==> config.mk <==
export PLATFORM = asap7
export DESIGN_NAME = a5_keystream_buffer
export DESIGN_NICKNAME = d
export VERILOG_FILES = /design/src/rtl/a5_pkg.sv /design/src/rtl/A5Generator.sv /design/src/rtl/Fifo.sv /design/src/rtl/a5_word_packer.sv /design/src/rtl/a5_keystream_buffer.sv
export SDC_FILE = /design/constraint.sdc
export NUM_CORES = 1
export LEC_CHECK = 0
export BUFFER_PORTS_ARGS = -buffer_cell BUFx2_ASAP7_75t_R
export CAP_MARGIN = 0
export CORE_MARGIN = 1.5
export CORE_UTILIZATION = 61
export CORNER = BC
export DETAILED_ROUTE_END_ITERATION = 16
export MAX_ROUTING_LAYER = M5
export PLACE_DENSITY_LB_ADDON = 0.12
export RECOVER_POWER = 100
export SLEW_MARGIN = 30
export SYNTH_ARGS = -nofsm -noshare
export SYNTH_HDL_FRONTEND = slang
export SYNTH_SLANG_ARGS = --single-unit
==> constraint.sdc <==
# times in ps, capacitances in fF
create_clock -name clk -period 348 [get_ports clk]
set_clock_uncertainty 10 [all_clocks]
set_input_delay 17.4 -clock clk [delete_from_list [all_inputs] [get_ports clk]]
set_output_delay 17.4 -clock clk [all_outputs]
set_load 10 [all_outputs]
==> src/rtl/a5_pkg.sv <==
// Shared constants, burst tags and FSM state encoding for the A5/1 keystream buffer.
package a5_pkg;
   localparam int A5_KEY_BITS   = 64;
   localparam int A5_FRAME_BITS = 22;
   localparam int A5_BURST_BITS = 114;

   localparam logic BURST_DL = 1'b0;
   localparam logic BURST_UL = 1'b1;

   typedef enum logic [2:0] {
      IDLE,
      WARMUP,
      DL,
      UL,
      DONE
   } a5_state_e;
endpackage

==> src/rtl/A5Generator.sv <==
// A5/1 serial keystream generator: key/frame setup, 100+1 mixing clocks, then one bit per
// unstalled cycle while valid. Key and frame bits are loaded LSB first.
module A5Generator
   import a5_pkg::*;
(
   input  logic                     clk,
   input  logic                     rst_n,
   input  logic                     start,
   input  logic                     stall,
   input  logic [A5_KEY_BITS-1:0]   key,
   input  logic [A5_FRAME_BITS-1:0] frame,
   output logic                     ks_bit,
   output logic                     valid
);
   localparam int SETUP = A5_KEY_BITS + A5_FRAME_BITS;
   // One extra mixing clock so the first presented bit follows a clock, as in the reference.
   localparam int READY = SETUP + 101;

   logic [18:0]              r1_q, r1_d;
   logic [21:0]              r2_q, r2_d;
   logic [22:0]              r3_q, r3_d;
   logic [7:0]               cnt_q, cnt_d;
   logic                     active_q, active_d;
   logic [A5_KEY_BITS-1:0]   key_q, key_d;
   logic [A5_FRAME_BITS-1:0] frame_q, frame_d;
   logic [31:0]              frame_ext;
   logic [4:0]               fidx;
   logic                     fb1, fb2, fb3, maj, inb;

   always_comb begin
      r1_d      = r1_q;
      r2_d      = r2_q;
      r3_d      = r3_q;
      cnt_d     = cnt_q;
      active_d  = active_q;
      key_d     = key_q;
      frame_d   = frame_q;
      fb1       = r1_q[13] ^ r1_q[16] ^ r1_q[17] ^ r1_q[18];
      fb2       = r2_q[20] ^ r2_q[21];
      fb3       = r3_q[7] ^ r3_q[20] ^ r3_q[21] ^ r3_q[22];
      maj       = (r1_q[8] & r2_q[10]) | (r1_q[8] & r3_q[10]) | (r2_q[10] & r3_q[10]);
      frame_ext = {{(32-A5_FRAME_BITS){1'b0}}, frame_q};
      fidx      = 5'(cnt_q - 8'(A5_KEY_BITS));
      inb       = (cnt_q < 8'(A5_KEY_BITS)) ? key_q[cnt_q[5:0]] : frame_ext[fidx];
      if (start) begin
         r1_d     = '0;
         r2_d     = '0;
         r3_d     = '0;
         cnt_d    = '0;
         active_d = 1'b1;
         key_d    = key;
         frame_d  = frame;
      end else if (active_q) begin
         if (cnt_q < 8'(SETUP)) begin
            r1_d  = {r1_q[17:0], fb1 ^ inb};
            r2_d  = {r2_q[20:0], fb2 ^ inb};
            r3_d  = {r3_q[21:0], fb3 ^ inb};
            cnt_d = cnt_q + 8'd1;
         end else if ((cnt_q < 8'(READY)) || !stall) begin
            if (r1_q[8] == maj)  r1_d = {r1_q[17:0], fb1};
            if (r2_q[10] == maj) r2_d = {r2_q[20:0], fb2};
            if (r3_q[10] == maj) r3_d = {r3_q[21:0], fb3};
            if (cnt_q < 8'(READY)) cnt_d = cnt_q + 8'd1;
         end
      end
   end

   always_ff @(posedge clk or negedge rst_n) begin
      if (!rst_n) begin
         r1_q     <= '0;
         r2_q     <= '0;
         r3_q     <= '0;
         cnt_q    <= '0;
         active_q <= 1'b0;
         key_q    <= '0;
         frame_q  <= '0;
      end else begin
         r1_q     <= r1_d;
         r2_q     <= r2_d;
         r3_q     <= r3_d;
         cnt_q    <= cnt_d;
         active_q <= active_d;
         key_q    <= key_d;
         frame_q  <= frame_d;
      end
   end

   assign ks_bit = r1_q[18] ^ r2_q[21] ^ r3_q[22];
   assign valid  = active_q && (cnt_q == 8'(READY));
endmodule

==> src/rtl/Fifo.sv <==
// Synchronous FIFO with flush, combinational head read and simultaneous read/write when full.
module Fifo #(
   parameter int WIDTH = 34,
   parameter int DEPTH = 4
) (
   input  logic                       clk,
   input  logic                       rst_n,
   input  logic                       flush,
   input  logic                       wr_en,
   input  logic [WIDTH-1:0]           wr_data,
   input  logic                       rd_en,
   output logic [WIDTH-1:0]           rd_data,
   output logic                       empty,
   output logic                       full,
   output logic [$clog2(DEPTH+1)-1:0] level
);
   localparam int AW = $clog2(DEPTH);
   localparam int LW = $clog2(DEPTH+1);

   logic [WIDTH-1:0] mem_q [DEPTH];
   logic [AW-1:0]    wr_ptr_q, wr_ptr_d, rd_ptr_q, rd_ptr_d;
   logic [LW-1:0]    cnt_q, cnt_d;
   logic             rd_ok, wr_ok;

   assign empty = (cnt_q == '0);
   assign full  = (cnt_q == LW'(DEPTH));
   assign level = cnt_q;
   assign rd_ok = rd_en & ~empty;
   assign wr_ok = wr_en & (~full | rd_ok);
   assign rd_data = empty ? '0 : mem_q[rd_ptr_q];

   always_comb begin
      wr_ptr_d = wr_ptr_q;
      rd_ptr_d = rd_ptr_q;
      cnt_d    = cnt_q;
      if (flush) begin
         wr_ptr_d = '0;
         rd_ptr_d = '0;
         cnt_d    = '0;
      end else begin
         if (wr_ok) wr_ptr_d = wr_ptr_q + 1'b1;
         if (rd_ok) rd_ptr_d = rd_ptr_q + 1'b1;
         case ({wr_ok, rd_ok})
            2'b10:   cnt_d = cnt_q + 1'b1;
            2'b01:   cnt_d = cnt_q - 1'b1;
            default: cnt_d = cnt_q;
         endcase
      end
   end

   always_ff @(posedge clk or negedge rst_n) begin
      if (!rst_n) begin
         wr_ptr_q <= '0;
         rd_ptr_q <= '0;
         cnt_q    <= '0;
         for (int i = 0; i < DEPTH; i++) mem_q[i] <= '0;
      end else begin
         wr_ptr_q <= wr_ptr_d;
         rd_ptr_q <= rd_ptr_d;
         cnt_q    <= cnt_d;
         if (wr_ok && !flush) mem_q[wr_ptr_q] <= wr_data;
      end
   end
endmodule

==> src/rtl/a5_word_packer.sv <==
// Serial-to-word packer: first bit in bit 0, a word closes when full or at end of burst,
// and the completed word with its tags is presented with push one cycle later.
module a5_word_packer
   import a5_pkg::*;
#(
   parameter int WORD_WIDTH = 32
) (
   input  logic                  clk,
   input  logic                  rst_n,
   input  logic                  flush,
   input  logic                  bit_vld,
   input  logic                  bit_in,
   input  logic                  eob,
   input  logic                  burst_in,
   output logic [WORD_WIDTH-1:0] word_out,
   output logic                  last_out,
   output logic                  burst_out,
   output logic                  push
);
   localparam int IDX_W = $clog2(WORD_WIDTH);

   logic [WORD_WIDTH-1:0] acc_q, acc_d, acc_nxt, word_q, word_d;
   logic [IDX_W-1:0]      idx_q, idx_d;
   logic                  last_q, last_d, burst_q, burst_d, push_q, push_d;

   always_comb begin
      acc_d   = acc_q;
      idx_d   = idx_q;
      word_d  = word_q;
      last_d  = last_q;
      burst_d = burst_q;
      push_d  = 1'b0;
      acc_nxt = acc_q | ({{(WORD_WIDTH-1){1'b0}}, bit_in} << idx_q);
      if (flush) begin
         acc_d   = '0;
         idx_d   = '0;
         word_d  = '0;
         last_d  = 1'b0;
         burst_d = BURST_DL;
      end else if (bit_vld) begin
         if ((idx_q == IDX_W'(WORD_WIDTH-1)) || eob) begin
            // Unfilled MSBs of a short final word stay zero because acc restarts cleared.
            word_d  = acc_nxt;
            last_d  = eob;
            burst_d = burst_in;
            push_d  = 1'b1;
            acc_d   = '0;
            idx_d   = '0;
         end else begin
            acc_d = acc_nxt;
            idx_d = idx_q + 1'b1;
         end
      end
   end

   always_ff @(posedge clk or negedge rst_n) begin
      if (!rst_n) begin
         acc_q   <= '0;
         idx_q   <= '0;
         word_q  <= '0;
         last_q  <= 1'b0;
         burst_q <= BURST_DL;
         push_q  <= 1'b0;
      end else begin
         acc_q   <= acc_d;
         idx_q   <= idx_d;
         word_q  <= word_d;
         last_q  <= last_d;
         burst_q <= burst_d;
         push_q  <= push_d;
      end
   end

   assign word_out  = word_q;
   assign last_out  = last_q;
   assign burst_out = burst_q;
   assign push      = push_q;
endmodule

==> src/rtl/a5_keystream_buffer.sv <==
// A5/1 keystream buffer: frames 2x BURST_BITS keystream into tagged words in a FIFO.
// Optional A5_KEYSTREAM_BUFFER_AUTO_FRAME_EN: auto-increment frame and restart after each frame.
module a5_keystream_buffer
   import a5_pkg::*;
#(
   parameter int WORD_WIDTH = 32,
   parameter int FIFO_DEPTH = 4,
   parameter int BURST_BITS = A5_BURST_BITS
) (
   input  logic                            clk,
   input  logic                            reset_n,
   input  logic                            load,
   input  logic [A5_KEY_BITS-1:0]          key,
   input  logic [A5_FRAME_BITS-1:0]        frame,
   input  logic                            rd_en,
   output logic [WORD_WIDTH-1:0]           data_out,
   output logic                            data_burst,
   output logic                            data_last,
   output logic                            empty,
   output logic                            full,
   output logic [$clog2(FIFO_DEPTH+1)-1:0] level,
   output logic                            busy,
   output logic                            done
);
   localparam int CNT_W = $clog2(BURST_BITS);

   a5_state_e                state_q, state_d;
   logic [CNT_W-1:0]         cnt_q, cnt_d;
   logic                     gen_start, gen_stall, gen_bit, gen_valid;
   logic                     consume, eob, burst_tag;
   logic [A5_KEY_BITS-1:0]   gen_key;
   logic [A5_FRAME_BITS-1:0] gen_frame;
   logic [WORD_WIDTH-1:0]    pk_word;
   logic                     pk_push, pk_last, pk_burst;
   logic [WORD_WIDTH+1:0]    fifo_rd;
`ifdef A5_KEYSTREAM_BUFFER_AUTO_FRAME_EN
   logic [A5_KEY_BITS-1:0]   key_q, key_d;
   logic [A5_FRAME_BITS-1:0] frame_q, frame_d;
   logic                     done_q, done_d;
`endif

   // The push cycle stalls too, so a word never arrives while the FIFO is full.
   assign gen_stall = full | pk_push | (state_q == IDLE) | (state_q == DONE);
   assign consume   = gen_valid & ~gen_stall & ~load;
   assign eob       = (cnt_q == CNT_W'(BURST_BITS-1));
   assign burst_tag = (state_q == UL) ? BURST_UL : BURST_DL;

   always_comb begin
      state_d   = state_q;
      cnt_d     = cnt_q;
      gen_start = 1'b0;
      gen_key   = key;
      gen_frame = frame;
`ifdef A5_KEYSTREAM_BUFFER_AUTO_FRAME_EN
      key_d     = key_q;
      frame_d   = frame_q;
`endif
      if (load) begin
         state_d   = WARMUP;
         cnt_d     = '0;
         gen_start = 1'b1;
`ifdef A5_KEYSTREAM_BUFFER_AUTO_FRAME_EN
         key_d     = key;
         frame_d   = frame;
`endif
      end else begin
         if (consume) cnt_d = eob ? '0 : cnt_q + 1'b1;
         case (state_q)
            WARMUP: if (gen_valid) state_d = WARMUP == WARMUP ? DL : DL;
            DL:     if (consume && eob) state_d = UL;
            UL:     if (pk_push && pk_last && (pk_burst == BURST_UL)) state_d = DONE;
            DONE: begin
`ifdef A5_KEYSTREAM_BUFFER_AUTO_FRAME_EN
               if (!full) begin
                  state_d   = WARMUP;
                  cnt_d     = '0;
                  gen_start = 1'b1;
                  gen_key   = key_q;
                  gen_frame = frame_q + 1'b1;
                  frame_d   = frame_q + 1'b1;
               end
`endif
            end
            default: state_d = state_q;
         endcase
      end
`ifdef A5_KEYSTREAM_BUFFER_AUTO_FRAME_EN
      done_d = (state_d == DONE) && (state_q != DONE);
`endif
   end

   always_ff @(posedge clk or negedge reset_n) begin
      if (!reset_n) begin
         state_q <= IDLE;
         cnt_q   <= '0;
`ifdef A5_KEYSTREAM_BUFFER_AUTO_FRAME_EN
         key_q   <= '0;
         frame_q <= '0;
         done_q  <= 1'b0;
`endif
      end else begin
         state_q <= state_d;
         cnt_q   <= cnt_d;
`ifdef A5_KEYSTREAM_BUFFER_AUTO_FRAME_EN
         key_q   <= key_d;
         frame_q <= frame_d;
         done_q  <= done_d;
`endif
      end
   end

   A5Generator u_gen (
      .clk    (clk),
      .rst_n  (reset_n),
      .start  (gen_start),
      .stall  (gen_stall),
      .key    (gen_key),
      .frame  (gen_frame),
      .ks_bit (gen_bit),
      .valid  (gen_valid)
   );

   a5_word_packer #(.WORD_WIDTH(WORD_WIDTH)) u_packer (
      .clk       (clk),
      .rst_n     (reset_n),
      .flush     (load),
      .bit_vld   (consume),
      .bit_in    (gen_bit),
      .eob       (eob),
      .burst_in  (burst_tag),
      .word_out  (pk_word),
      .last_out  (pk_last),
      .burst_out (pk_burst),
      .push      (pk_push)
   );

   Fifo #(.WIDTH(WORD_WIDTH+2), .DEPTH(FIFO_DEPTH)) u_fifo (
      .clk     (clk),
      .rst_n   (reset_n),
      .flush   (load),
      .wr_en   (pk_push),
      .wr_data ({pk_burst, pk_last, pk_word}),
      .rd_en   (rd_en),
      .rd_data (fifo_rd),
      .empty   (empty),
      .full    (full),
      .level   (level)
   );

   assign data_out   = fifo_rd[WORD_WIDTH-1:0];
   assign data_last  = fifo_rd[WORD_WIDTH];
   assign data_burst = fifo_rd[WORD_WIDTH+1];
   assign busy       = (state_q == WARMUP) || (state_q == DL) || (state_q == UL);
`ifdef A5_KEYSTREAM_BUFFER_AUTO_FRAME_EN
   assign done = done_q;
`else
   assign done = (state_q == DONE);
`endif
endmodule

Yosys cells after proc, flatten, opt, wreduce, memory -nomap -nowiden
Cells that the tools add are included.

cells by class
  add/sub/neg operators = 8
  $lt $le $gt $ge = 8
  equal/unequal tests = 16
  shift-type cells = 1
  mux-type cells = 66
  bitwise operators = 32
  reduce and logical (&&, ||, !) cells = 32

operators with widths
  cell                 count
  $mux 32              6
  $bwmux 136           1
  $mux 34              4
  $mux 23              5
  $mux 22              5
  $mux 19              5
  $bmux 34 s2          1
  $demux 34 s2         1
  $mux 8               5
  $or 32x32->32        1
  $shl 1x5->32         1
  $mux 7               3
  $reduce_bool 3->1    6
  $lt 8x7->1 const B   2
  $mux 3               5
  $mux 5               3
  $mux 1               14
  $reduce_and 3->1     4
  $xor 1x1->1          12
  $reduce_bool 2->1    5
  $pmux 3 s3           1
  $add 8x1->8 const B  1
  $eq 8x8->1 const B   1
  $lt 8x8->1 const B   1
  other kinds (35)     70

word-level totals
  bits in registers = 384
  bits of input ports = 90
  output and inout port bits = 41
  word-level logic and storage cells = 185

Depth between registers and ports, before layout
Gate-level depths: netlist (run 1).

  depth after elaboration = 11
  gate-level depth with buffers = 10
  gate-level depth less buffers = 7

By module
From an unflattened synthesis (run 1), not the netlist that was laid out.

second synthesis, totals
  cells, all modules = 1915
  area total of the unflattened synthesis = 287.328 µm²

by module, submodules not included
  module               times used  cells an instance  area an instance (µm²)  sequential area each (µm²)
  Fifo                 1           846                114.132                 54.208
  A5Generator          1           681                111.581                 60.274
  a5_word_packer       1           312                51.657                  27.294
  a5_keystream_buffer  1           76                 9.958                   3.791

Worst setup path after synthesis (run 1)
No wires, ideal clock.

  path kind = register -> register
  start point = reg u_fifo.cnt_q[2] (netlist: u_fifo.level[2])
  end point = reg u_fifo.mem_q[48] (netlist name)
  setup time = 14.7 ps
  arrival = 259.3 ps
  required time = 323.3 ps
  setup slack = 64.0 ps
  cell stages (with the launch flop) = 10
  buffers on the path = 3
  period minus slack after synthesis = 284.0 ps
  cell sequence = DFFASRHQNx1 -> INVx2 -> AND2x2 -> AO21x1 -> NOR2x1 -> AND3x1 -> BUFx2 -> BUFx2 -> BUFx2 -> OA21x2

on the way
  elaborated cells between the ends (all ways) = 8
  those cells by class = eq/ne (1); bitwise (5); reduce/logical (2)

RTL lines
  what                            line                       RTL
  start: declaration              Fifo.sv:22                 logic [LW-1:0] cnt_q, cnt_d;
  start signal: assignment        Fifo.sv:60                 cnt_q <= cnt_d;
  $eq 3x3->1                      Fifo.sv:26                 assign full = (cnt_q == LW'(DEPTH));
  named net full                  a5_keystream_buffer.sv:20  output logic full,
  $not 1->1                       Fifo.sv:29                 assign wr_ok = wr_en & (~full | rd_ok);
  $or 1x1->1                      Fifo.sv:29
  $and 1x1->1                     Fifo.sv:29
  $logic_and 1x1->1               Fifo.sv:61                 if (wr_ok && !flush) mem_q[wr_ptr_q] <= wr_data;
  end signal: indexed assignment  Fifo.sv:61
  end: declaration                Fifo.sv:20                 logic [WIDTH-1:0] mem_q [DEPTH];

The timed path passes the listed nets, and every way through them passes these cells.
A chain may end at the register's enable or synchronous reset.

Worst setup path in the final report (run 1)
  start point = reg u_gen.cnt_q[0]
  end point = reg u_packer.word_q[3] (netlist: u_packer.word_out[3])

on the way
  cells in the longest elaborated chain, start to end = 6

RTL lines
  what                         line                       RTL
  start: declaration           A5Generator.sv:22          logic [7:0] cnt_q, cnt_d;
  start signal: assignment     A5Generator.sv:81          cnt_q <= cnt_d;
  $eq 8x8->1                   A5Generator.sv:89          assign valid = active_q && (cnt_q == 8'(READY));
  $logic_and 1x1->1            A5Generator.sv:89
  $and 1x1->1 (2 in a row)     a5_keystream_buffer.sv:44  assign consume = gen_valid & ~gen_stall & ~load;
  $reduce_bool 2->1 (no line)  -
  $reduce_and 2->1 (no line)   -
  end signal: assignment       a5_word_packer.sv:67       word_q <= word_d;
  end: declaration             a5_word_packer.sv:22       logic [WORD_WIDTH-1:0] acc_q, acc_d, acc_nxt, word_q, word_d;

Every way passes these cells.

==> results of run 1 <==
area by class of cell:
type | count | area [um2] | share of cell area
Sequential cell | 384 | 146 | 0.424
Multi-Input combinational cell | 1126 | 118 | 0.344
Timing Repair Buffer | 602 | 44.6 | 0.130
Tie cell | 384 | 16.8 | 0.0489
Clock buffer | 27 | 7.30 | 0.0213
Inverter | 125 | 5.47 | 0.0159
Tap cell | 156 | 4.55 | 0.0133
Clock inverter | 9 | 0.991 | 0.00289
worst register-to-register path, stage by stage, from the launching register on:
cell and delay (ps):
DFFASRHQNx1 47, BUFx6f 32, NOR2x1 20, AND5x1 37, AO21x1 33, AND3x1 35
NOR2x2 13, BUFx3 38, OAI22x1 48
sequential cells by signal, summed over array words and instances (netlist names), 3 cells and up:
register / count
cnt_q: 7
state_q: 3
u_fifo.level: 3
u_fifo.mem_q: 136
u_gen.cnt_q: 8
u_gen.frame_q: 22
u_gen.key_q: 64
u_gen.r1_q: 19
u_gen.r2_q: 22
u_gen.r3_q: 23
u_packer.acc_q: 32
u_packer.idx_q: 5
u_packer.word_out: 32
how the worst min path moves through the flow:
stage	startpoint	to	depth (start not counted)
6_report	key[17]	u_gen.key_q[17]$_DFFE_PN0P_	7
5_1_grt	key[1]	u_gen.key_q[1]$_DFFE_PN0P_	7
4_1_cts	key[45]	u_gen.key_q[45]$_DFFE_PN0P_	7
3_5_place_dp	key[37]	u_gen.key_q[37]$_DFFE_PN0P_	2
3_3_place_gp	key[62]	u_gen.key_q[62]$_DFFE_PN0P_	2
2_1_floorplan	reset_n	cnt_q[0]$_DFFE_PN0P_	0
power breakdown:
group	switching, W	internal (W)	total (W)
combinational	0.000407	0.000383	0.000790
sequential	0.0000618	0.00117	0.00123
clock	0.000583	0.000603	0.00119
total	0.00105	0.00216	0.00321
layout by cell type, fill, tap and decap left out, drive strengths merged, types with 3 or more instances in the layout:
| master | instances |
|---|---|
| INV | 133 |
| TIEHI | 384 |
| NOR2 | 81 |
| AO21 | 117 |
| AOI21 | 72 |
| XNOR2 | 14 |
| DFFASRHQN | 384 |
| OR2 | 17 |
| AND2 | 126 |
| OR4 | 13 |
| OA211 | 105 |
| BUF | 629 |
| AND5 | 3 |
| AOI211 | 4 |
| AND3 | 15 |
| OAI22 | 124 |
| NAND2 | 196 |
| NOR3 | 6 |
| AO211 | 3 |
| AO33 | 3 |
| OA21 | 156 |
| OR3 | 36 |
| OAI21 | 14 |
| XOR2 | 4 |
per-layer routing:
metal / up-vias / part of all wire / global-route usage
M1: 7400 / - / -
M7: - / 0 / -
M3: 1789 / 0.53 / 0.283
M4: 195 / 0.12 / 0.0242
M6: 0 / 0 / -
M5: 0 / 0.035 / 0.0291
M2: 11539 / 0.31 / 0.295
stage by stage:
stage	worst slack, ps	cell area [um2]
after floorplan	64.0	297
after global placement	55.8	305
after detailed placement	52.5	305
after CTS	25.0	344
after global routing	5.73	343
final	15.7	343
kinds of logic after synthesis:
logic type | share of synthesized area
AOI/OAI and AO/OA | 0.251
xor gates and xnor gates | 0.0103
buffers and inverters | 0.0596
DFF | 0.519
other | 0.000156
and+or+nand+nor | 0.160
timing repair:
action	4_1_cts	5_1_grt
endpoints found under the hold margin	220	1
hold buffers	420	1
setup endpoints to repair	0	0
==> impl_metrics.json, run 1 <==
{
  "clk-insertion-delay-late_ps": 71,
  "drv_slew": 0,
  "drc": 0,
  "hp-class": "in2reg",
  "port_buffers": 130,
  "startpoint_type": "flip-flop",
  "drv_cap": 0,
  "grt_pass1_wl_mm": 10.1,
  "fin_crit_ps": 332,
  "final.period_utilization": 0.955,
  "grt_max_degree": 119,
  "initial_core_util": 0.622,
  "wl_per_cell_um": 2.31,
  "relSlewSlack": 0.0151,
  "clk_pin_slew_ps": 18,
  "synth_ff_type": "DFFASRHQNx1",
  "final_util": 0.762,
  "cts_tree": "done",
  "drive_above_1_share": 0.405,
  "dp_hpwl_mm": 3.78,
  "setup_viol": 0,
  "clock_path_buffers": 3,
  "root_buffer": "BUFx8",
  "cts_post_setup_buffers_inserted": 0,
  "chipWidth_um": 24.4,
  "crit_fanout": 60,
  "rsz0062_at_grt": "no",
  "powerDensity_nw_per_um2": 9350,
  "htree_num_levels": 1,
  "synth_area_um2": 280,
  "path_delay_family": "simple AND/OR/NAND/NOR gates",
  "crit_end": "u_packer.word_out[3]$_DFFE_PN0P_",
  "core_area_um2": 450,
  "crit_type": "reg2reg",
  "cp_cell_sequence": "BUFx6f, NOR2x1, AND5x1, AO21x1, AND3x1, NOR2x2, BUFx3, OAI22x1",
  "worst_slew_pin_slew_ps": 315,
  "cts-buffers-inserted": 20,
  "ys_top_cells_by_count": "DFFASRHQNx1, NAND2x1, OA21x2",
  "synthToLayoutAreaGrowth_pct": 22.4,
  "m2Wirelength_mm": 2.04,
  "dieArea_um2": 597,
  "nFillCells": 1930,
  "yosysSeqAreaShare": 0.519,
  "hold_viol_final": 0,
  "syn_area_per_cell_um2": 0.158,
  "tns_ps": 0,
  "cts_sinks": 384,
  "max-vdd-ir-drop_mv": 6.81,
  "regToRegSetupSlack_ps": 16,
  "ant_nets": 0,
  "n_antenna_cell": 0,
  "cp_num_buf_inv": 2,
  "synth.distinct_cells": 42,
  "finalNonFillerCells": 2813,
  "cp.required_ps": 387,
  "yosysTopAreaCell": "DFFASRHQNx1",
  "drt-total-wl_mm": 6.50,
  "max_stage_delay_ps": 47,
  "rows": 78,
  "synth_most_common_cell": "DFFASRHQNx1",
  "dr.first_iter.drc_count": 660,
  "place_inst": 2354,
  "r2r-end": "u_packer.word_out[3]$_DFFE_PN0P_",
  "routed-via-count": 20923,
  "r2r-start": "u_gen.cnt_q[0]$_DFFE_PN0P_",
  "final_nets": 2733,
  "m3_length_mm": 3.45,
  "arrival_ps": 372,
  "wl_m4_um": 784,
  "status": "finished, final reports clean",
  "r2r_cells": 8,
  "via_per_inst": 7.44,
  "critPathSlowestCell": "DFFASRHQNx1",
  "syn_inst": 1776,
  "cp-startpoint": "u_gen.cnt_q[0]$_DFFE_PN0P_",
  "ios": 131,
  "max_freq_mhz": 3010,
  "ys_seq_elements": 384,
  "power_leakage_nw": 178,
  "grt_overflow": 0,
  "synth_area_leaders": "DFFASRHQNx1, OAI22x1, NAND2x1, OA21x2, OA211x2",
  "grt_pass1_vias": 18804,
  "place_congestion": 0.653,
  "cp-end-kind": "flip-flop",
  "synth_warnings": 1,
  "firstDrtPassIters": 4,
  "power.total_w": 0.00321,
  "yosys.area.top_type_share": 0.519,
  "synthArstFlopShare": 1.00,
  "whs_ps": 5.75,
  "grt_usage": 0.169,
  "fp.dieH_um": 24.4,
  "cp.depth": 8
}
(Power assumes the default switching activity.)
==> run 2: changes to the inputs <==
--- a/config.mk
+++ b/config.mk
@@ -6,7 +6,7 @@
 export NUM_CORES = 1
 export LEC_CHECK = 0
 export BUFFER_PORTS_ARGS = -buffer_cell BUFx2_ASAP7_75t_R
-export CAP_MARGIN = 0
+export CAP_MARGIN = 40
 export CORE_MARGIN = 1.5
 export CORE_UTILIZATION = 61
 export CORNER = BC
==> constraint.sdc (replaced) <==
# times in ps, capacitances in fF
create_clock -name clk -period 348 [get_ports clk]
set_clock_uncertainty 10 [all_clocks]
set_input_delay 34.8 -clock clk [delete_from_list [all_inputs] [get_ports clk]]
set_output_delay 34.8 -clock clk [all_outputs]
set_load 10 [all_outputs]
==> run 2 against run 1 <==
First-iteration DRC count fell by 3.6%; wire length fell by 6.4%; core utilization fell by 2.3 points; largest cell class unchanged; maximum frequency fell by 0.95%; final area fell by 3.0%; sequential power barely moved; global-route usage fell by 0.97 points; register-to-register slack got worse by 3 ps; cell count fell by 5.0%; the run now ends with slew limit unresolved.
==> impl_metrics.json, run 2 (synthesis gave the netlist of run 1 again) <==
{
  "n_antenna_cell": 0,
  "max_freq_mhz": 2980,
  "layout_common_cells": "BUFx2, DFFASRHQNx1, TIEHIx1, NAND2x1, OA21x2",
  "crit_type": "reg2reg",
  "final_nets": 2593,
  "grt_pass1_wl_mm": 9.60,
  "drc": 0,
  "tns_ps": 0,
  "htree_num_levels": 1,
  "firstDrtPassIters": 4,
  "regMostFlops": "u_fifo.mem_q",
  "cp.depth": 7,
  "largest_reg_flops": 136,
  "hp-class": "in2reg",
  "powerDensity_nw_per_um2": 9450,
  "top_regs": "u_fifo.mem_q (136), u_gen.key_q (64)",
  "synthToLayoutAreaGrowth_pct": 18.8,
  "r2r_cells": 7,
  "cp_common_cell": "AND2x2",
  "dr.first_iter.drc_count": 636,
  "final.period_utilization": 0.964,
  "worst_slew_pin_slew_ps": 335,
  "final_common_cell": "BUFx2",
  "grt_max_degree": 97,
  "rows": 78,
  "ant_nets": 0,
  "dp_hpwl_mm": 3.78,
  "core_area_um2": 450,
  "cts_sinks": 384,
  "place_congestion": 0.621,
  "cts_tree": "done",
  "power_leakage_nw": 172,
  "fp.dieH_um": 24.4,
  "max-vdd-ir-drop_mv": 5.49,
  "clk_pin_slew_ps": 15,
  "dp_slack_ps": 52.1,
  "critPathSlowestCell": "AND3x1",
  "setup_ws_ps": 12.5,
  "drv_cap": 0,
  "clk-insertion-delay-late_ps": 70,
  "setup_viol": 0,
  "post_dp_cell_area_um2": 305,
  "clock_path_buffers": 3,
  "initial_core_util": 0.622,
  "nFillCells": 2002,
  "hold_viol_final": 0,
  "drive_above_1_share": 0.371,
  "startpoint_type": "flip-flop",
  "hold_depth": 5,
  "path_delay_family": "simple AND/OR/NAND/NOR gates",
  "routed-via-count": 19781,
  "via_per_inst": 7.40,
  "dieArea_um2": 597,
  "design_area_um2": 333,
  "violations": "slew limit",
  "power.total_w": 0.00315,
  "place_inst": 2354,
  "arrival_ps": 376,
  "cp_cell_sequence": "AND2x2, AND2x2, AO21x1, NOR2x1, AND3x1, BUFx2, OA21x2",
  "relSlewSlack": -0.0482,
  "chipWidth_um": 24.4,
  "cp.required_ps": 389,
  "cp-end-kind": "flip-flop",
  "root_buffer": "BUFx8",
  "grt_usage": 0.159,
  "cts_post_setup_buffers_inserted": 0,
  "cp_num_buf_inv": 1,
  "hold_buffers": 277,
  "grt_overflow": 0,
  "crit_fanout": 22,
  "grt_pass1_vias": 17976,
  "ios": 131,
  "status": "finished with violations",
  "drt-total-wl_mm": 6.09,
  "finalNonFillerCells": 2672,
  "rsz0062_at_grt": "no",
  "cts-buffers-inserted": 20,
  "drv_slew": 81,
  "port_buffers": 130,
  "fin_crit_ps": 336,
  "wl_per_cell_um": 2.28,
  "max_stage_delay_ps": 77
}
[run 2: per-stage QoR]
stage | hold slack (ps) | util
after floorplan | 7.90 | -
after global placement | 28.7 | 0.678
after detailed placement | 29.0 | 0.678
after CTS | 0.0738 | 0.741
after global routing | -0.0304 | 0.739
final | 2.04 | 0.739
[run 2: worst paths after layout]
kind                       slack, ps                                end                        start
hold reg to reg                   26          u_gen.r3_q[3]$_DFFE_PN0P_    u_gen.r3_q[2]$_DFFE_PN0P_
min in group asynchronous         17       u_fifo.mem_q[34]$_DFFE_PN0P_                      reset_n
setup / recovery                  12       u_fifo.mem_q[48]$_DFFE_PN0P_  u_fifo.level[1]$_DFFE_PN0P_
max in group asynchronous        180  u_packer.word_out[15]$_DFFE_PN0P_                      reset_n
setup reg to reg                  12       u_fifo.mem_q[48]$_DFFE_PN0P_  u_fifo.level[1]$_DFFE_PN0P_
hold / removal                     2        u_gen.key_q[61]$_DFFE_PN0P_                      key[61]
[run 2: where the power goes]
group | switching, W | leakage, nW | internal (W)
combinational | 0.000387 | 123 | 0.000354
sequential | 0.0000560 | 41.7 | 0.00117
clock | 0.000575 | 7.63 | 0.000604
[run 2: tightest hold or removal path: cells and delay by family]
kind | cells | cell delay, ps
compound gates | 1 | 13
buf+inv | 4 | 47
[run 2: metal layers]
metal | global-route usage | wire length (um)
M7 | - | 0
M6 | - | 0
M5 | 0.0207 | 141
M4 | 0.0217 | 677
M3 | 0.274 | 3290
M2 | 0.276 | 1980
[run 2: area by class of cell]
| type | instances | area [um2] | area share |
|---|---|---|---|
| flip-flops and latches | 384 | 146 | 0.437 |
| multi-input cells | 1126 | 118 | 0.354 |
| repair buffers | 462 | 34.6 | 0.104 |
| tie cells | 384 | 16.8 | 0.0504 |
| clock buffers | 30 | 7.48 | 0.0225 |
| inverters | 125 | 5.47 | 0.0164 |
| well taps | 156 | 4.55 | 0.0137 |
| clock inverters | 5 | 0.656 | 0.00197 |
==> run 3: changes to the inputs <==
--- a/config.mk
+++ b/config.mk
@@ -7,8 +7,10 @@
 export LEC_CHECK = 0
 export BUFFER_PORTS_ARGS = -buffer_cell BUFx2_ASAP7_75t_R
 export CAP_MARGIN = 40
+export CELL_PAD_IN_SITES_DETAIL_PLACEMENT = 1
+export CELL_PAD_IN_SITES_GLOBAL_PLACEMENT = 2
 export CORE_MARGIN = 1.5
-export CORE_UTILIZATION = 61
+export CORE_UTILIZATION = 43
 export CORNER = BC
 export DETAILED_ROUTE_END_ITERATION = 16
 export MAX_ROUTING_LAYER = M5
==> constraint.sdc (replaced) <==
# times in ps, capacitances in fF
create_clock -name clk -period 320 [get_ports clk]
set_clock_uncertainty 10 [all_clocks]
set_input_delay 32 -clock clk [delete_from_list [all_inputs] [get_ports clk]]
set_output_delay 32 -clock clk [all_outputs]
set_load 10 [all_outputs]
==> run 3 against run 2 <==
The run still ends with slew limit unresolved; combinational power is 8.8% higher; sequential share of layout area is 1.0 points lower; largest power group unchanged; largest cell class unchanged; critical endpoint is now data_out[16]; first-iteration DRC count shrank 16%; total power rose by 11%.
==> impl_metrics.json, run 3 (synthesis gave the netlist of run 1 again) <==
{
  "grt_max_degree": 88,
  "arrival_ps": 270,
  "whs_ps": 5.87,
  "routed-via-count": 19612,
  "cp.required_ps": 278,
  "max-vdd-ir-drop_mv": 5.09,
  "tns_ps": 0,
  "grt_overflow": 0,
  "core_area_um2": 647,
  "ant_nets": 0,
  "ios": 131,
  "hold_depth": 4,
  "drv_slew": 72,
  "power_leakage_nw": 177,
  "initial_core_util": 0.433,
  "grt_pass1_wl_mm": 10.3,
  "holdCritStartpoint": "rd_en",
  "fin_crit_ps": 312,
  "regToRegSetupSlack_ps": 11,
  "grt_pass1_vias": 18732,
  "wl_per_cell_um": 2.33,
  "layout_common_cells": "BUFx2, DFFASRHQNx1, TIEHIx1, NAND2x1, OA21x2",
  "place_congestion": 0.612,
  "clock_path_buffers": 3,
  "min_to": "u_fifo.level[0]$_DFFE_PN0P_",
  "crit_fanout": 33,
  "max_freq_mhz": 3210,
  "chipWidth_um": 28.5,
  "root_buffer": "BUFx8",
  "hold_viol_final": 0,
  "port_buffers": 130,
  "setup_viol": 0,
  "htree_num_levels": 1,
  "final_common_cell": "BUFx2",
  "finalNonFillerCells": 2821,
  "top_regs": "u_fifo.mem_q (136), u_gen.key_q (64)",
  "rsz0062_at_grt": "no",
  "r2r-end": "u_packer.word_out[6]$_DFFE_PN0P_",
  "n_antenna_cell": 0,
  "grt_usage": 0.124,
  "drt-total-wl_mm": 6.57,
  "crit_type": "reg2out",
  "firstDrtPassIters": 4,
  "drive_above_1_share": 0.389,
  "clk_pin_slew_ps": 14,
  "cts_tree": "done",
  "design_area_um2": 341,
  "final_nets": 2661,
  "violations": "slew limit",
  "fp.dieH_um": 28.5,
  "r2r_cells": 7,
  "largest_reg_flops": 136,
  "rows": 94,
  "clk-insertion-delay-late_ps": 73,
  "drc": 0,
  "synthToLayoutAreaGrowth_pct": 21.7,
  "cts_sinks": 384,
  "power.total_w": 0.00349,
  "dp_hpwl_mm": 4.29,
  "regMostFlops": "u_fifo.mem_q",
  "drv_cap": 0,
  "post_dp_cell_area_um2": 309,
  "hp-class": "in2reg",
  "relSlewSlack": -0.114,
  "powerDensity_nw_per_um2": 10200,
  "via_per_inst": 6.95,
  "worst_slew_pin_slew_ps": 356,
  "dieArea_um2": 814,
  "startpoint_type": "flip-flop",
  "cts-buffers-inserted": 21,
  "status": "finished with violations",
  "place_inst": 2452,
  "cp-end-kind": "primary output",
  "dr.first_iter.drc_count": 535,
  "r2r-start": "u_gen.cnt_q[1]$_DFFE_PN0P_",
  "final.period_utilization": 0.975
}
==> run 3: power by group <==
part | leakage (nW) | internal, W | total (W) | switching, W
logic | 127 | 0.000398 | 0.000806 | 0.000408
registers | 41.7 | 0.00128 | 0.00134 | 0.0000679
clock network | 8.24 | 0.000696 | 0.00134 | 0.000646
total | 177 | 0.00237 | 0.00349 | 0.00112
==> run 3: repair_timing <==
| item | 4_1_cts | 5_1_grt |
|---|---|---|
| endpoints found under the setup margin | 6 | 0 |
| hold buffers | 330 | 0 |
| endpoints found under the hold margin | 203 | 0 |
| setup buffers | 2 | 0 |
==> run 3: worst max-delay path, cell delays in order, from the launching register on <==
cell and delay (ps):
DFFASRHQNx1 47, BUFx6f 19, BUFx6f 21, NAND2x1 21
OA211x2 22, OA21x2 16, BUFx2 26
==> run 3: worst max-delay path by stage <==
| stage | from | slack (ps) | cells past startpoint | end |
|---|---|---|---|---|
| after CTS | u_fifo.level[1]$_DFFE_PN0P_ | 10 | 5 | data_out[16] |
| after global routing | u_fifo.level[1]$_DFFE_PN0P_ | 0.4 | 5 | data_out[16] |
| final | u_fifo.rd_ptr_q[1]$_DFFE_PN0P_ | 8 | 6 | data_out[16] |
| after global placement | u_gen.cnt_q[2]$_DFFE_PN0P_ | 37 | 7 | u_gen.r1_q[0]$_DFFE_PN0P_ |
| after detailed placement | u_gen.cnt_q[2]$_DFFE_PN0P_ | 33 | 7 | u_gen.r3_q[0]$_DFFE_PN0P_ |
| after floorplan | u_fifo.level[2]$_DFFE_PN0P_ | 36 | 9 | u_fifo.mem_q[48]$_DFFE_PN0P_ |
==> run 3: routing by layer <==
metal / vias up / share of wire / routed length, um / global-route usage
M7: - / 0 / 0 / -
M1: 7256 / - / - / -
M2: 11522 / 0.39 / 2540 / 0.219
M3: 720 / 0.53 / 3520 / 0.212
M5: 0 / 0.023 / 148 / 0.0151
M6: 0 / 0 / 0 / -
M4: 114 / 0.055 / 363 / 0.0159
==> run 3: stage by stage <==
step / utilization / worst slack, ps
after detailed placement: 0.478 / 32.8
final: 0.527 / 8.09
after global placement: 0.478 / 36.8
after global routing: 0.527 / 0.439
after CTS: 0.529 / 10.0
after floorplan: - / 36.0
==> run 3: area by class of cell <==
class / instances / area [um2]
tie: 384 / 16.8
clock buffer: 28 / 7.70
clock inverter: 9 / 0.816
tap: 236 / 6.88
sequential: 384 / 146
multi-input combinational: 1126 / 118
fill: 4378 / 306
inverter: 125 / 5.47
timing repair buffer: 529 / 39.8
